`config.mk`:
```
export PLATFORM = ihp-sg13g2
export DESIGN_NAME = lsu_mem_master
export DESIGN_NICKNAME = d
export VERILOG_FILES = /design/src/rtl/lsu_pkg.sv /design/src/rtl/lsu_load_align.sv /design/src/rtl/lsu_mem_master.sv
export SDC_FILE = /design/constraint.sdc
export NUM_CORES = 1
export LEC_CHECK = 0
export BUFFER_PORTS_ARGS = -buffer_cell sg13g2_buf_2
export CAP_MARGIN = 20
export CORE_MARGIN = 24
export CORE_UTILIZATION = 56
export DETAILED_ROUTE_END_ITERATION = 16
export PLACE_DENSITY = 0.95
export SLEW_MARGIN = 15
export SYNTH_ARGS = -nofsm -noshare
export SYNTH_HDL_FRONTEND = slang
export SYNTH_SLANG_ARGS = --single-unit
```
`constraint.sdc`:
```
create_clock -name clk -period 3.34 [get_ports clk]
set_input_delay 0.668 -clock clk [delete_from_list [all_inputs] [get_ports clk]]
set_output_delay 0.668 -clock clk [all_outputs]
set_load 0.01 [all_outputs]
```
`src/rtl/lsu_pkg.sv`:
```
// Shared definitions for the load/store memory master: RV32I funct3 codes,
// FSM state encoding and the store byte-lane strobe helper.
package lsu_pkg;

    localparam logic [2:0] F3_LB  = 3'b000;
    localparam logic [2:0] F3_LH  = 3'b001;
    localparam logic [2:0] F3_LW  = 3'b010;
    localparam logic [2:0] F3_LBU = 3'b100;
    localparam logic [2:0] F3_LHU = 3'b101;
    localparam logic [2:0] F3_SB  = 3'b000;
    localparam logic [2:0] F3_SH  = 3'b001;
    localparam logic [2:0] F3_SW  = 3'b010;

    typedef enum logic [1:0] {IDLE, ISSUE, WAIT, RESP} state_t;

    // Only legal store funct3 values reach this; anything else yields no lanes.
    function automatic logic [3:0] lane_strb(input logic [2:0] funct3, input logic [1:0] offset);
        case (funct3)
            F3_SB:   lane_strb = 4'(4'b0001 << offset);
            F3_SH:   lane_strb = offset[1] ? 4'b1100 : 4'b0011;
            F3_SW:   lane_strb = 4'b1111;
            default: lane_strb = 4'b0000;
        endcase
    endfunction

endpackage

```
`src/rtl/lsu_load_align.sv`:
```
// Combinational load aligner: picks the addressed byte/half of a RAM word and
// sign- or zero-extends it according to the RV32I load funct3.
module lsu_load_align
    import lsu_pkg::*;
(
    input  logic [31:0] mem_dout,
    input  logic [2:0]  funct3,
    input  logic [1:0]  offset,
    output logic [31:0] rdata
);

    logic [7:0]  byte_sel;
    logic [15:0] half_sel;

    // NOTE: every signal written here gets a value on every path, so no latch is inferred.
    always_comb begin
        case (offset)
            2'd0:    byte_sel = mem_dout[7:0];
            2'd1:    byte_sel = mem_dout[15:8];
            2'd2:    byte_sel = mem_dout[23:16];
            default: byte_sel = mem_dout[31:24];
        endcase
        half_sel = offset[1] ? mem_dout[31:16] : mem_dout[15:0];

        case (funct3)
            F3_LB:   rdata = {{24{byte_sel[7]}}, byte_sel};
            F3_LBU:  rdata = {24'h0, byte_sel};
            F3_LH:   rdata = {{16{half_sel[15]}}, half_sel};
            F3_LHU:  rdata = {16'h0, half_sel};
            default: rdata = mem_dout;
        endcase
    end

endmodule

```
`src/rtl/lsu_mem_master.sv`:
```
// RV32I load/store initiator for the word-addressed system RAM: faults bad
// requests, drives one bus cycle, waits out the read latency, returns data.
module lsu_mem_master
    import lsu_pkg::*;
#(
    parameter int AW          = 10,
    parameter bit CHECK_RANGE = 1'b1
) (
    input  logic          clk,
    input  logic          resetn,
    input  logic          req_valid,
    output logic          req_ready,
    input  logic          req_we,
    input  logic [2:0]    req_funct3,
    input  logic [31:0]   req_addr,
    input  logic [31:0]   req_wdata,
    output logic          rsp_valid,
    output logic [31:0]   rsp_rdata,
    output logic          rsp_fault,
    output logic          mem_we,
    output logic [AW-1:0] mem_addr,
    output logic [31:0]   mem_din,
    output logic [3:0]    mem_wstrb,
    input  logic [31:0]   mem_dout
);

    state_t      state, next_state;
    logic [2:0]  cap_funct3;
    logic [1:0]  cap_off;
    logic        cap_we;
    logic        accept, range_fault, op_fault, req_fault, issue_store;
    logic [31:0] load_data;

    logic          d_req_ready, d_rsp_valid, d_rsp_fault, d_mem_we;
    logic [31:0]   d_rsp_rdata, d_mem_din;
    logic [AW-1:0] d_mem_addr;
    logic [3:0]    d_mem_wstrb;

    // req_ready is high only in IDLE, so accept implies state == IDLE.
    assign accept = req_valid && req_ready;

    generate
        if (CHECK_RANGE && AW < 30) begin : g_range
            assign range_fault = |req_addr[31:AW+2];
        end else begin : g_no_range
            assign range_fault = 1'b0;
        end
    endgenerate

    always_comb begin
        if (req_we) op_fault = (req_funct3 > F3_SW);
        else        op_fault = (req_funct3 == 3'b011) || (req_funct3[2:1] == 2'b11);
        case (req_funct3[1:0])
            2'b01:   if (req_addr[0])           op_fault = 1'b1;
            2'b10:   if (req_addr[1:0] != 2'b00) op_fault = 1'b1;
            default: ;
        endcase
    end

    assign req_fault   = op_fault || range_fault;
    assign issue_store = accept && !req_fault && req_we;

    lsu_load_align u_align (
        .mem_dout (mem_dout),
        .funct3   (cap_funct3),
        .offset   (cap_off),
        .rdata    (load_data)
    );

    always_comb begin
        next_state = state;
        case (state)
            IDLE:    if (accept) next_state = req_fault ? RESP : ISSUE;
            ISSUE:   next_state = cap_we ? RESP : WAIT;
            WAIT:    next_state = RESP;
            default: next_state = IDLE;
        endcase
    end

    // Next values of the registered outputs; the bus holds address/data between accesses.
    always_comb begin
        d_req_ready = (next_state == IDLE);
        d_rsp_valid = (next_state == RESP);
        d_rsp_fault = accept && req_fault;
        d_rsp_rdata = (state == WAIT) ? load_data : 32'h0;
        d_mem_we    = issue_store;
        d_mem_wstrb = issue_store ? lane_strb(req_funct3, req_addr[1:0]) : 4'b0000;
        d_mem_addr  = (accept && !req_fault) ? req_addr[AW+1:2] : mem_addr;
        d_mem_din   = mem_din;
        if (issue_store) begin
            case (req_funct3[1:0])
                2'b00:   d_mem_din = {4{req_wdata[7:0]}};
                2'b01:   d_mem_din = {2{req_wdata[15:0]}};
                default: d_mem_din = req_wdata;
            endcase
        end
    end

    // NOTE: state and output registers use non-blocking assignments so all update together at the edge.
    always_ff @(posedge clk) begin
        if (!resetn) begin
            state      <= IDLE;
            req_ready  <= 1'b1;
            rsp_valid  <= 1'b0;
            rsp_fault  <= 1'b0;
            rsp_rdata  <= 32'h0;
            mem_we     <= 1'b0;
            mem_addr   <= '0;
            mem_din    <= 32'h0;
            mem_wstrb  <= 4'b0000;
            cap_funct3 <= 3'b000;
            cap_off    <= 2'b00;
            cap_we     <= 1'b0;
        end else begin
            state     <= next_state;
            req_ready <= d_req_ready;
            rsp_valid <= d_rsp_valid;
            rsp_fault <= d_rsp_fault;
            rsp_rdata <= d_rsp_rdata;
            mem_we    <= d_mem_we;
            mem_addr  <= d_mem_addr;
            mem_din   <= d_mem_din;
            mem_wstrb <= d_mem_wstrb;
            if (accept) begin
                cap_funct3 <= req_funct3;
                cap_off    <= req_addr[1:0];
                cap_we     <= req_we;
            end
        end
    end

endmodule

```
# [After elaboration in Yosys (flattened, before gate mapping)]
# Index checks and enable logic that the tools add are counted.
# W data, S select, Z words.
[totals] regBits=90 input_bits=103 output_inout_bits=82
[op_classes] n_lt_le_gt_ge=1 n_eq_ne=14 n_shift=1 mux=14 reduce_logical=17
[ops] cell="$pmux W32 S4" n=1
[ops] cell="$pmux W32 S2" n=1
[ops] cell="$pmux W8 S3" n=1
[ops] cell="$reduce_or A20 Y1" n=1
[ops] cell="$mux W16" n=1
[ops] cell="$pmux W4 S3" n=1
[ops] cell="$eq A2 B2 Y1 const B" n=5
[ops] cell="$logic_not A2 Y1" n=4
[ops] cell="$eq A2 B1 Y1 const B" n=3
[ops] cell="$eq A3 B1 Y1 const B" n=2
[ops] cell="$eq A3 B2 Y1 const B" n=2
[ops] cell="$eq A3 B3 Y1 const B" n=2
[ops] cell="$logic_not A3 Y1" n=2
[ops] cell="$pmux W2 S3" n=1
[ops] cell="$logic_and A1 B1 Y1" n=4
[ops] cell="$mux W1" n=4
[ops] cell="$mux W2" n=2
[ops] cell="$mux W4" n=1
[ops] cell="$reduce_and A2 Y1" n=2
[ops] cell="$shl A1 B2 Y4 const A" n=1
[ops] cell="$gt A3 B2 Y1 const B" n=1
[ops] cell="$logic_or A1 B1 Y1" n=2
[ops] cell="$pmux W1 S2" n=1
[ops] cell="$reduce_bool A2 Y1" n=1
[ops] cell="$logic_not A1 Y1" n=1

# [Longest topological paths before layout]
# Gate-level depths: netlist (run 1).
[logic_depth] word_depth=10 depth_mapped=7

# [Cells and area by module]
# From an unflattened synthesis (run 1), not the netlist that was laid out.
[hier_totals] cells_unflattened=532 area_unflattened_um2=8768.2
[by_module_without_submodules] module="lsu_mem_master" instances=1 cells_per_inst=392 area_per_inst_um2=7301.1
[by_module_without_submodules] module="lsu_load_align" instances=1 cells_per_inst=140 area_per_inst_um2=1467.1

# [Least setup slack after synthesis (run 1)]
# Ideal clock, no wire load.
[synth_path] path_kind="input to register" start="input port req_addr[1]" end="register mem_addr[0]" setup_time_ns=0.122 arrival_time_ns=1.522 t_required_ns=3.218 path_slack_ns=1.696 path_stages=5 n_path_buf=1 path_cell_list="or3_1 -> a221oi_1 -> and4_1 -> buf_2 -> mux2_1"
[synth_via] elab_chain_len=6
[synth_lines] item="start, declared" line_no="lsu_mem_master.sv:15" text="input logic [31:0] req_addr,"
[synth_lines] item="$reduce_bool A2 Y1" line_no="lsu_mem_master.sv:55" text="2'b10: if (req_addr[1:0] != 2'b00) op_fault = 1'b1;"
[synth_lines] item="$mux W1" line_no="lsu_mem_master.sv:55"
[synth_lines] item="$pmux W1 S2" line_no="lsu_mem_master.sv:53" text="case (req_funct3[1:0])"
[synth_lines] item="$logic_or A1 B1 Y1" line_no="lsu_mem_master.sv:60" text="assign req_fault = op_fault || range_fault;"
[synth_lines] item="$logic_not A1 Y1" line_no="lsu_mem_master.sv:88" text="d_mem_addr = (accept && !req_fault) ? req_addr[AW+1:2] : mem_addr;"
[synth_lines] item="$logic_and A1 B1 Y1" line_no="lsu_mem_master.sv:88"
[synth_lines] item="end signal, assigned" line_no="lsu_mem_master.sv:121" text="mem_addr <= d_mem_addr;"
[synth_lines] item="end, declared" line_no="lsu_mem_master.sv:21" text="output logic [AW-1:0] mem_addr,"
# No other way between the ends.
# A chain may end at the register's enable or synchronous reset.

# [Final worst setup path (run 1)]
[layout_path] start="input port req_funct3[0]" end="register mem_din[9]"
[layout_via] elab_chain_len=9 elab_cells_between_ends=15
[layout_lines] item="start, declared" line_no="lsu_mem_master.sv:14" text="input logic [2:0] req_funct3,"
[layout_lines] item="parallel branches: the longest is 9 deep, another holds $gt A3 B2 Y1"
[layout_lines] item="end signal, assigned" line_no="lsu_mem_master.sv:122" text="mem_din <= d_mem_din;"
[layout_lines] item="end, declared" line_no="lsu_mem_master.sv:22" text="output logic [31:0] mem_din,"
# Parallel ways; which one is timed is not known.

==> results.json, run 1 <==
{
  "worst_pin_slew_ns": 0.464,
  "min_period_over_period": 0.593,
  "cts_buffers": 17,
  "die_w_um": 173,
  "crit_path_end_kind": "flop",
  "final_nets": 915,
  "critPathKind": "in2reg",
  "postCtsSetupBuffers": 0,
  "finalSetupViolCount": 0,
  "synth_top_area_frac": 0.503,
  "cts_sinks": 90,
  "holdWs_ns": 0.320,
  "r2r-end": "mem_din[9]$_SDFFE_PN0P_",
  "path_buf_inv": 3,
  "holdPathEnd": "cap_we$_SDFFE_PN0P_",
  "fin_ws_ns": 1.36,
  "finalSetupTns_ns": 0,
  "die_y_um": 173,
  "antenna_found_initial": 0,
  "grt_max_degree": 17,
  "max-vdd-ir-drop_uv": 3210,
  "synthFlopType": "dfrbpq_1",
  "holdBufCountCts": 0,
  "period_minus_slack_ns": 1.98,
  "ios": 185,
  "violations": "fanout limit",
  "status": "finished with violations",
  "synth_area_per_cell_sq_um": 17.2,
  "final_antenna_net_count": 0,
  "p_clk_frac": 0.261,
  "fp-row-count": 32,
  "hp-start": "cap_we$_SDFFE_PN0P_",
  "internal_power_w": 0.00200,
  "p_sw_w": 0.000436,
  "timing.fmax_mhz": 505,
  "power_frac_comb": 0.111,
  "cpPeakStageDelay_ns": 0.48,
  "critPathMaxFanout": 8,
  "netlist_top_cells_count": "90 x dfrbpq_1, 64 x and2_1, 57 x a21oi_1, 56 x mux2_1, 49 x nand2_1",
  "cts-root-buf": "buf_4",
  "diodes": 0,
  "p_sw_frac": 0.179,
  "post_cts_resized": 0,
  "grt_pass1_vias": 4660,
  "yosysTopAreaCell": "dfrbpq_1",
  "holdPathStages": 2,
  "seqPwrFrac": 0.628,
  "totalWireLength_mm": 22.3,
  "grt_pass1_wl_mm": 33.8,
  "rsz0062_at_grt": "false",
  "cts_tree": "done",
  "report.final.slew_viol_count": 0,
  "fin_skew_ns": 0.00780,
  "firstDrtPassIters": 4,
  "dp_hpwl_mm": 18.4,
  "htree_levels": 4,
  "power_leakage_nw": 306,
  "gp_congestion": 0.603,
  "ys_types": 30,
  "grt_overflow": 0,
  "core-area_sq_mm": 0.0151,
  "powerDensity_mw_per_mm2": 212,
  "die-area_sq_mm": 0.0300,
  "worstPathArrival_ns": 2.19,
  "grt_util_all_layers": 0.0984,
  "synth_cells": 511,
  "fin_util": 0.762,
  "tapCellCount": 0,
  "dp_slack_ns": 1.10,
  "path_delay_family": "simple AND/OR/NAND/NOR gates",
  "syn_area_sq_mm": 0.00877,
  "cp.required_ns": 3.55,
  "ys_warn_count": 1,
  "cts_buffer_depth": 2,
  "clk_pin_slew_worst_paths_ns": 0.04,
  "r2r_start": "req_ready$_SDFF_PN1_",
  "drc": 0,
  "fillers": 624,
  "port_buffers": 184,
  "clock_latency_ns": 0.33,
  "maxCapViolCount": 0,
  "crit_slowest_cell": "nand4_1",
  "rrSetupSlack_ns": 1.73,
  "start_kind": "primary input",
  "first_iter_violations": 469,
  "synthToLayoutAreaGrowth_pct": 31.2,
  "final_hold_viol_count": 0,
  "drv_fanout": 1,
  "hold_class": "reg2reg",
  "cp_common_cell": "buf_1",
  "relSlewSlack": 0.815,
  "synth_area_leaders": "dfrbpq_1 50%, mux2_1 12%, and2_1 6.6%, a21oi_1 5.9%, nand2_1 4.1%",
  "yosysMostFrequentCell": "dfrbpq_1",
  "vias_per_cell": 5.67,
  "wire_per_inst_um": 27.3,
  "synth-seq-cells": 90,
  "dr_total_vias": 4625,
  "drive_gt1_frac": 0.248,
  "crit_chain": "buf_2, or3_1, a221oi_1, nand4_1, buf_1, buf_1, mux2_1",
  "initial_core_util": 0.581,
  "r2r_cells": 6,
  "seq_area_frac_synth": 0.503
}
## through the flow
step / instances / total power [W] / cell area (sq um)
after floorplan: 600 / 0.00169 / 9420
after global placement: 793 / 0.00180 / 11100
after detailed placement: 793 / 0.00181 / 11100
after CTS: 816 / 0.00244 / 11500
after global routing: 816 / 0.00252 / 11500
final: 816 / 0.00244 / 11500
## state kept, by name (all words and copies together) (netlist names)
register,count
mem_addr,10
mem_wstrb,4
mem_we,1
rsp_fault,1
rsp_rdata,32
cap_funct3,3
state,2
cap_we,1
rsp_valid,1
cap_off,2
mem_din,32
req_ready,1
## power by group through the flow
| stage | registers, W | logic (W) | clock network, W |
|---|---|---|---|
| after CTS | 0.00153 | 0.000265 | 0.000648 |
| after global placement | 0.00154 | 0.000252 | 0 |
| after floorplan | 0.00155 | 0.000145 | 0 |
| after global routing | 0.00153 | 0.000298 | 0.000692 |
| final | 0.00153 | 0.000271 | 0.000635 |
| after detailed placement | 0.00155 | 0.000262 | 0 |
## kinds of logic (layout without fill, tap and decap cells)
family	count (synthesis)	count (layout)	share of synthesized area
AOI/OAI and AO/OA	108	108	0.122
buffers and inverters	49	265	0.0472
DFF	90	90	0.503
muxes	57	57	0.120
other	1	90	0.000828
and+or+nand+nor	206	206	0.207
## routing by layer
| metal | track usage | vias up | routed length (um) |
|---|---|---|---|
| Metal4 | 0.00189 | 2 | 1020 |
| Metal1 | - | 2335 | - |
| Metal2 | 0.253 | 2076 | 11600 |
| Metal3 | 0.151 | 212 | 9620 |
| Metal5 | 0 | - | 3 |
## cells in the final DEF, fill, tap and decap left out, types with 2 or more instances in the layout
cell      count
nor2_1       14
and4_1        3
nand3_1       8
nor3_1       11
or2_1         3
buf_1        53
and3_1        2
inv_1        11
nand2b_1     18
and2_1       64
nand2_1      49
mux2_1       56
nor2b_1      21
a221oi_1      2
nor4_1        4
buf_2       184
buf_8        16
tiehi        90
o21ai_1      19
nand3b_1      5
dfrbpq_1     90
a21o_1       14
a21oi_1      57
a22oi_1      16
## worst max-delay path by stage
| stage | from | end | slack (ns) | cells past startpoint |
|---|---|---|---|---|
| after floorplan | req_addr[1] | mem_addr[0]$_SDFFE_PN0P_ | 1.70 | 5 |
| after global placement | req_funct3[0] | mem_din[8]$_SDFFE_PN0P_ | 1.18 | 7 |
| after detailed placement | req_funct3[0] | mem_din[8]$_SDFFE_PN0P_ | 1.10 | 7 |
| after CTS | req_funct3[0] | mem_din[9]$_SDFFE_PN0P_ | 1.42 | 7 |
| after global routing | req_funct3[0] | mem_din[6]$_SDFFE_PN0P_ | 1.27 | 7 |
| final | req_funct3[0] | mem_din[9]$_SDFFE_PN0P_ | 1.36 | 7 |
## worst min-delay path: cells and delay by family (launching register included)
family           cells  cell delay [ns]
flip-flops           1             0.18
AO/OA/AOI/OAI        1             0.07
AND/OR/NAND/NOR      1             0.03
## cell type report
class	count	area (sq um)	share of cell area
clock buffer	17	392	0.0341
clock inverter	6	32.7	0.00284
sequential	90	4410	0.383
tie	90	653	0.0568
multi-input combinational	371	3940	0.342
inverter	5	27.2	0.00236
timing repair buffer	237	2050	0.178
Note: power is estimated with default switching activity, not from simulation.
==> run 2: changes to the inputs <==
--- a/config.mk
+++ b/config.mk
@@ -8,9 +8,9 @@
 export BUFFER_PORTS_ARGS = -buffer_cell sg13g2_buf_2
 export CAP_MARGIN = 20
 export CORE_MARGIN = 24
-export CORE_UTILIZATION = 56
+export CORE_UTILIZATION = 47
 export DETAILED_ROUTE_END_ITERATION = 16
-export PLACE_DENSITY = 0.95
+export PLACE_DENSITY = 0.9
 export SLEW_MARGIN = 15
 export SYNTH_ARGS = -nofsm -noshare
 export SYNTH_HDL_FRONTEND = slang
==> constraint.sdc (replaced) <==
create_clock -name clk -period 1.7 [get_ports clk]
set_input_delay 0.34 -clock clk [delete_from_list [all_inputs] [get_ports clk]]
set_output_delay 0.34 -clock clk [all_outputs]
set_load 0.01 [all_outputs]
==> results.json, run 2 (synthesized netlist as in run 1, its figures left out) <==
{
  "status": "finished with violations",
  "violations": "fanout limit",
  "r2r_start": "cap_off[1]$_SDFFE_PN0P_",
  "cts_sinks": 90,
  "hp-start": "req_addr[0]",
  "rsz0062_at_grt": "false",
  "drive_gt1_frac": 0.253,
  "post_cts_resized": 0,
  "dp_hpwl_mm": 18.1,
  "metal2_usage": 0.200,
  "cts-root-buf": "buf_4",
  "holdWs_ns": 0.183,
  "drv_fanout": 1,
  "layout.area.seq_sq_mm": 0.00441,
  "initial_core_util": 0.486,
  "clk_pin_slew_worst_paths_ns": 0.03,
  "multi_input_area_sq_mm": 0.00394,
  "antenna_found_initial": 0,
  "powerDensity_mw_per_mm2": 413,
  "top_regs": "mem_din (32), rsp_rdata (32), mem_addr (10)",
  "final_antenna_net_count": 0,
  "startpoint": "cap_off[1]$_SDFFE_PN0P_",
  "grt_overflow": 0,
  "gp_congestion": 0.611,
  "synthToLayoutAreaGrowth_pct": 31.7,
  "max-vdd-ir-drop_uv": 5010,
  "start_kind": "flop",
  "hold_class": "in2reg",
  "final_hold_viol_count": 0,
  "cts_buffers": 17,
  "ios": 185,
  "worst_pin_slew_ns": 0.301,
  "die_w_um": 185,
  "grt_util_all_layers": 0.0850,
  "timing.fmax_mhz": 740,
  "final_nets": 918,
  "min_period_over_period": 0.795,
  "port_buffers": 184,
  "first_iter_violations": 234,
  "layout_commonest_cell": "buf_2",
  "core-area_sq_mm": 0.0180,
  "cp.required_ns": 1.90,
  "grt_busiest_layer": "Metal2",
  "finalSetupTns_ns": 0,
  "postCtsSetupBuffers": 0,
  "drc": 0,
  "power_leakage_nw": 471,
  "clock_latency_ns": 0.34,
  "relSlewSlack": 0.880,
  "report.final.slew_viol_count": 0,
  "tapCellCount": 0,
  "holdBufCountCts": 0,
  "cts_buffer_depth": 2,
  "worstPathArrival_ns": 1.56,
  "htree_levels": 4,
  "totalWireLength_mm": 21.5,
  "power_w": 0.00477,
  "period_minus_slack_ns": 1.35,
  "diodes": 0,
  "metal4_usage": 0.000662,
  "cts_tree": "done",
  "crit_path_end_kind": "flop",
  "finalSetupViolCount": 0,
  "fp-row-count": 35,
  "wire_per_inst_um": 26.3,
  "grt_pass1_wl_mm": 31.8,
  "fin_skew_ns": 0.00346,
  "die-area_sq_mm": 0.0341,
  "die_y_um": 185,
  "firstDrtPassIters": 4,
  "grt_pass1_vias": 4521,
  "fillers": 935,
  "layout_common_cells": "187 x buf_2, 90 x dfrbpq_1, 90 x tiehi",
  "use_metal3": 0.145,
  "maxCapViolCount": 0,
  "vias_per_cell": 5.26,
  "critPathMaxFanout": 8,
  "critPathKind": "reg2reg",
  "grt_max_degree": 17,
  "dr_total_vias": 4308
}
## run 2: cell count changes in the layout (fill, tap and decap cells not counted)
cell / previous run / this run
buf_2: 184 / 187
buf_1: 53 / 51
buf_4: 1 / 3
## run 2: path summary, 6_finish.rpt
| check | end | slack [ns] | cells past startpoint |
|---|---|---|---|
| worst max-delay path | rsp_rdata[13]$_SDFF_PN0_ | 0.35 | 6 |
| worst min-delay path | mem_wstrb[2]$_SDFF_PN0_ | 0.18 | 2 |
| worst max register to register | rsp_rdata[13]$_SDFF_PN0_ | 0.35 | 6 |
| worst min register to register | cap_funct3[2]$_SDFFE_PN0P_ | 0.31 | 2 |
## run 2: final cells by class
cell class,instances,share of cell area
Multi-Input combinational cell,371,0.341
Timing Repair Buffer,240,0.181
Tie cell,90,0.0566
Inverter,5,0.00236
Sequential cell,90,0.382
Clock inverter,6,0.00283
Clock buffer,17,0.0339
## run 2: worst max-delay path: stages, from the launching register on
cell and delay [ns]:
dfrbpq_1 0.24, buf_1 0.19, nor2b_1 0.26, buf_1 0.22, a21o_1 0.15, a22oi_1 0.08
a21oi_1 0.10
## run 2: metrics by stage
stage          area, sq um  utilization  instances  setup slack [ns]
2_1_floorplan         9420            -        600             0.384
3_3_place_gp         11100        0.617        796             0.181
3_5_place_dp         11100        0.617        796             0.137
4_1_cts              11600        0.640        819             0.371
5_1_grt              11600        0.640        819             0.241
6_report             11600        0.640        819             0.348
## run 2: power breakdown
| group | switching [W] | internal, W |
|---|---|---|
| combinational | 0.000295 | 0.000233 |
| sequential | 0.0000264 | 0.00298 |
| clock | 0.000522 | 0.000720 |
## run 2: routing by layer
metal   vias up  part of all wire  wire length (um)
Metal1     2337                 -                 -
Metal2     1896              0.50             10700
Metal3       75              0.48             10400
Metal4        0             0.018               395
Metal5        -                 0                 0
==> run 3: changes to the inputs <==
--- a/config.mk
+++ b/config.mk
@@ -8,9 +8,9 @@
 export BUFFER_PORTS_ARGS = -buffer_cell sg13g2_buf_2
 export CAP_MARGIN = 20
 export CORE_MARGIN = 24
-export CORE_UTILIZATION = 47
+export CORE_UTILIZATION = 52
 export DETAILED_ROUTE_END_ITERATION = 16
-export PLACE_DENSITY = 0.9
+export PLACE_DENSITY = 0.94
 export SLEW_MARGIN = 15
 export SYNTH_ARGS = -nofsm -noshare
 export SYNTH_HDL_FRONTEND = slang
==> constraint.sdc (replaced) <==
create_clock -name clk -period 1.3 [get_ports clk]
set_input_delay 0.26 -clock clk [delete_from_list [all_inputs] [get_ports clk]]
set_output_delay 0.26 -clock clk [all_outputs]
set_load 0.01 [all_outputs]
==> results.json, run 3 (synthesized netlist as in run 1, its figures left out) <==
{
  "tapCellCount": 0,
  "fp-row-count": 33,
  "holdBufCountCts": 0,
  "path_delay_family": "multiplexers",
  "cts_sinks": 90,
  "die_y_um": 178,
  "multi_input_area_sq_mm": 0.00394,
  "start_kind": "flop",
  "power_frac_comb": 0.115,
  "htree_levels": 4,
  "worst_pin_slew_ns": 0.339,
  "report.final.slew_viol_count": 0,
  "clock_latency_ns": 0.33,
  "cp.required_ns": 1.51,
  "top_regs": "mem_din (32), rsp_rdata (32), mem_addr (10)",
  "drive_gt1_frac": 0.257,
  "powerDensity_mw_per_mm2": 535,
  "status": "finished with violations",
  "r2r_cells": 6,
  "layout_commonest_cell": "buf_2",
  "r2r_start": "cap_off[1]$_SDFFE_PN0P_",
  "rsz0062_at_grt": "false",
  "cts-root-buf": "buf_4",
  "p_clk_frac": 0.261,
  "layout.area.seq_sq_mm": 0.00441,
  "dp_slack_ns": -0.165,
  "layoutNonFillerInstCount": 840,
  "fin_ws_ns": 0.0911,
  "maxCapViolCount": 0,
  "wire_per_inst_um": 27.0,
  "vias_per_cell": 5.48,
  "initial_core_util": 0.543,
  "path_buf_inv": 2,
  "max-vdd-ir-drop_uv": 4490,
  "critPathMaxFanout": 6,
  "firstDrtPassIters": 4,
  "holdPathStages": 3,
  "rrSetupSlack_ns": 0.09,
  "top_layer_used": "Metal4",
  "gp_congestion": 0.631,
  "fin_util": 0.728,
  "diodes": 0,
  "p_sw_frac": 0.182,
  "layout_common_cells": "191 x buf_2, 90 x dfrbpq_1, 90 x tiehi",
  "die-area_sq_mm": 0.0316,
  "core-area_sq_mm": 0.0162,
  "power_w": 0.00630,
  "grt_pass1_vias": 4710,
  "dp.cells": 817,
  "relSlewSlack": 0.865,
  "final_antenna_net_count": 0,
  "metal3_length_mm": 10.7,
  "min_period_over_period": 0.930,
  "r2r-end": "rsp_rdata[30]$_SDFF_PN0_",
  "first_iter_violations": 343,
  "wl_metal2_mm": 11.3,
  "cpPeakStageDelay_ns": 0.28,
  "crit_chain": "mux4_1, or2_1, nand3_1, buf_1, buf_1, a21oi_1",
  "dr_total_vias": 4607,
  "grt_overflow": 0,
  "hold_class": "in2reg",
  "violations": "fanout limit",
  "totalWireLength_mm": 22.7,
  "drc": 0,
  "critPathKind": "reg2reg",
  "grt_pass1_wl_mm": 33.4,
  "finalSetupViolCount": 0,
  "cts_tree": "done",
  "port_buffers": 184,
  "crit_slowest_cell": "mux4_1",
  "metal4WireLength_um": 698,
  "grt_max_degree": 17,
  "grt_util_all_layers": 0.0954,
  "period_minus_slack_ns": 1.21,
  "synthToLayoutAreaGrowth_pct": 34.2,
  "worstPathArrival_ns": 1.41,
  "fillers": 721,
  "power_leakage_nw": 356,
  "hp-start": "mem_dout[4]",
  "finalSetupTns_ns": 0,
  "cts_buffers": 17,
  "timing.fmax_mhz": 827,
  "cts_buffer_depth": 2,
  "drv_fanout": 1,
  "p_sw_w": 0.00114,
  "final_nets": 939,
  "fin_skew_ns": 0.00462,
  "die_w_um": 178,
  "cp_common_cell": "buf_1",
  "internal_power_w": 0.00515,
  "seqPwrFrac": 0.624,
  "ios": 185,
  "dp_hpwl_mm": 19.1,
  "crit_path_end_kind": "flop",
  "antenna_found_initial": 0,
  "final_hold_viol_count": 0,
  "clk_pin_slew_worst_paths_ns": 0.04,
  "holdPathEnd": "rsp_rdata[4]$_SDFF_PN0_"
}
==> run 3: changes by cell type in the layout (fill, tap and decap cells not counted) <==
cell	before	now
buf_8	16	19
buf_4	3	5
buf_2	187	191
buf_1	51	63
==> run 3: stage by stage <==
step | hold slack (ns) | instance area, sq um
2_1_floorplan | 0.284 | 9420
3_3_place_gp | 0.299 | 11300
3_5_place_dp | 0.334 | 11300
4_1_cts | 0.0952 | 11800
5_1_grt | 0.0871 | 11800
6_report | 0.111 | 11800
==> run 3: tightest hold or removal path: cells and delay by family <==
family / cells / cell delay (ns)
AO/OA/AOI/OAI: 1 / 0.05
buffers and inverters: 1 / 0.07
AND/OR/NAND/NOR: 1 / 0.04
==> run 3: layout make-up <==
cell class | count | area share
sequential | 90 | 0.374
multi-input combinational | 371 | 0.335
timing repair buffer | 261 | 0.197
tie | 90 | 0.0555
clock buffer | 17 | 0.0333
clock inverter | 6 | 0.00277
inverter | 5 | 0.00231
==> run 3: power by group through the flow <==
stage	logic (W)	registers, W	clock network, W
floorplan	0.000373	0.00398	0
global placement	0.000674	0.00397	0
detailed placement	0.000705	0.00397	0
CTS	0.000712	0.00393	0.00168
global route	0.000790	0.00393	0.00179
finish	0.000724	0.00393	0.00164
==> run 3: what timing repair did <==
item,in CTS,in global routing
setup buffers,0,0
endpoints found under the setup margin,0,3
resized for setup,0,1
==> run 3: worst max-delay path by stage <==
stage                       startpoint                        to  cells past startpoint
5_1_grt        cap_off[1]$_SDFFE_PN0P_   rsp_rdata[0]$_SDFF_PN0_                      5
2_1_floorplan              req_addr[1]  mem_addr[0]$_SDFFE_PN0P_                      5
3_5_place_dp             req_funct3[0]  mem_din[31]$_SDFFE_PN0P_                      9
4_1_cts        cap_off[1]$_SDFFE_PN0P_   rsp_rdata[8]$_SDFF_PN0_                      7
3_3_place_gp               req_addr[1]  mem_addr[4]$_SDFFE_PN0P_                      6
6_report       cap_off[1]$_SDFFE_PN0P_  rsp_rdata[30]$_SDFF_PN0_                      6
==> run 3: routing by layer <==
| metal | global-route usage | up-vias |
|---|---|---|
| Metal4 | 0 | 0 |
| Metal5 | 0 | - |
| Metal1 | - | 2389 |
| Metal2 | 0.232 | 2071 |
| Metal3 | 0.157 | 147 |
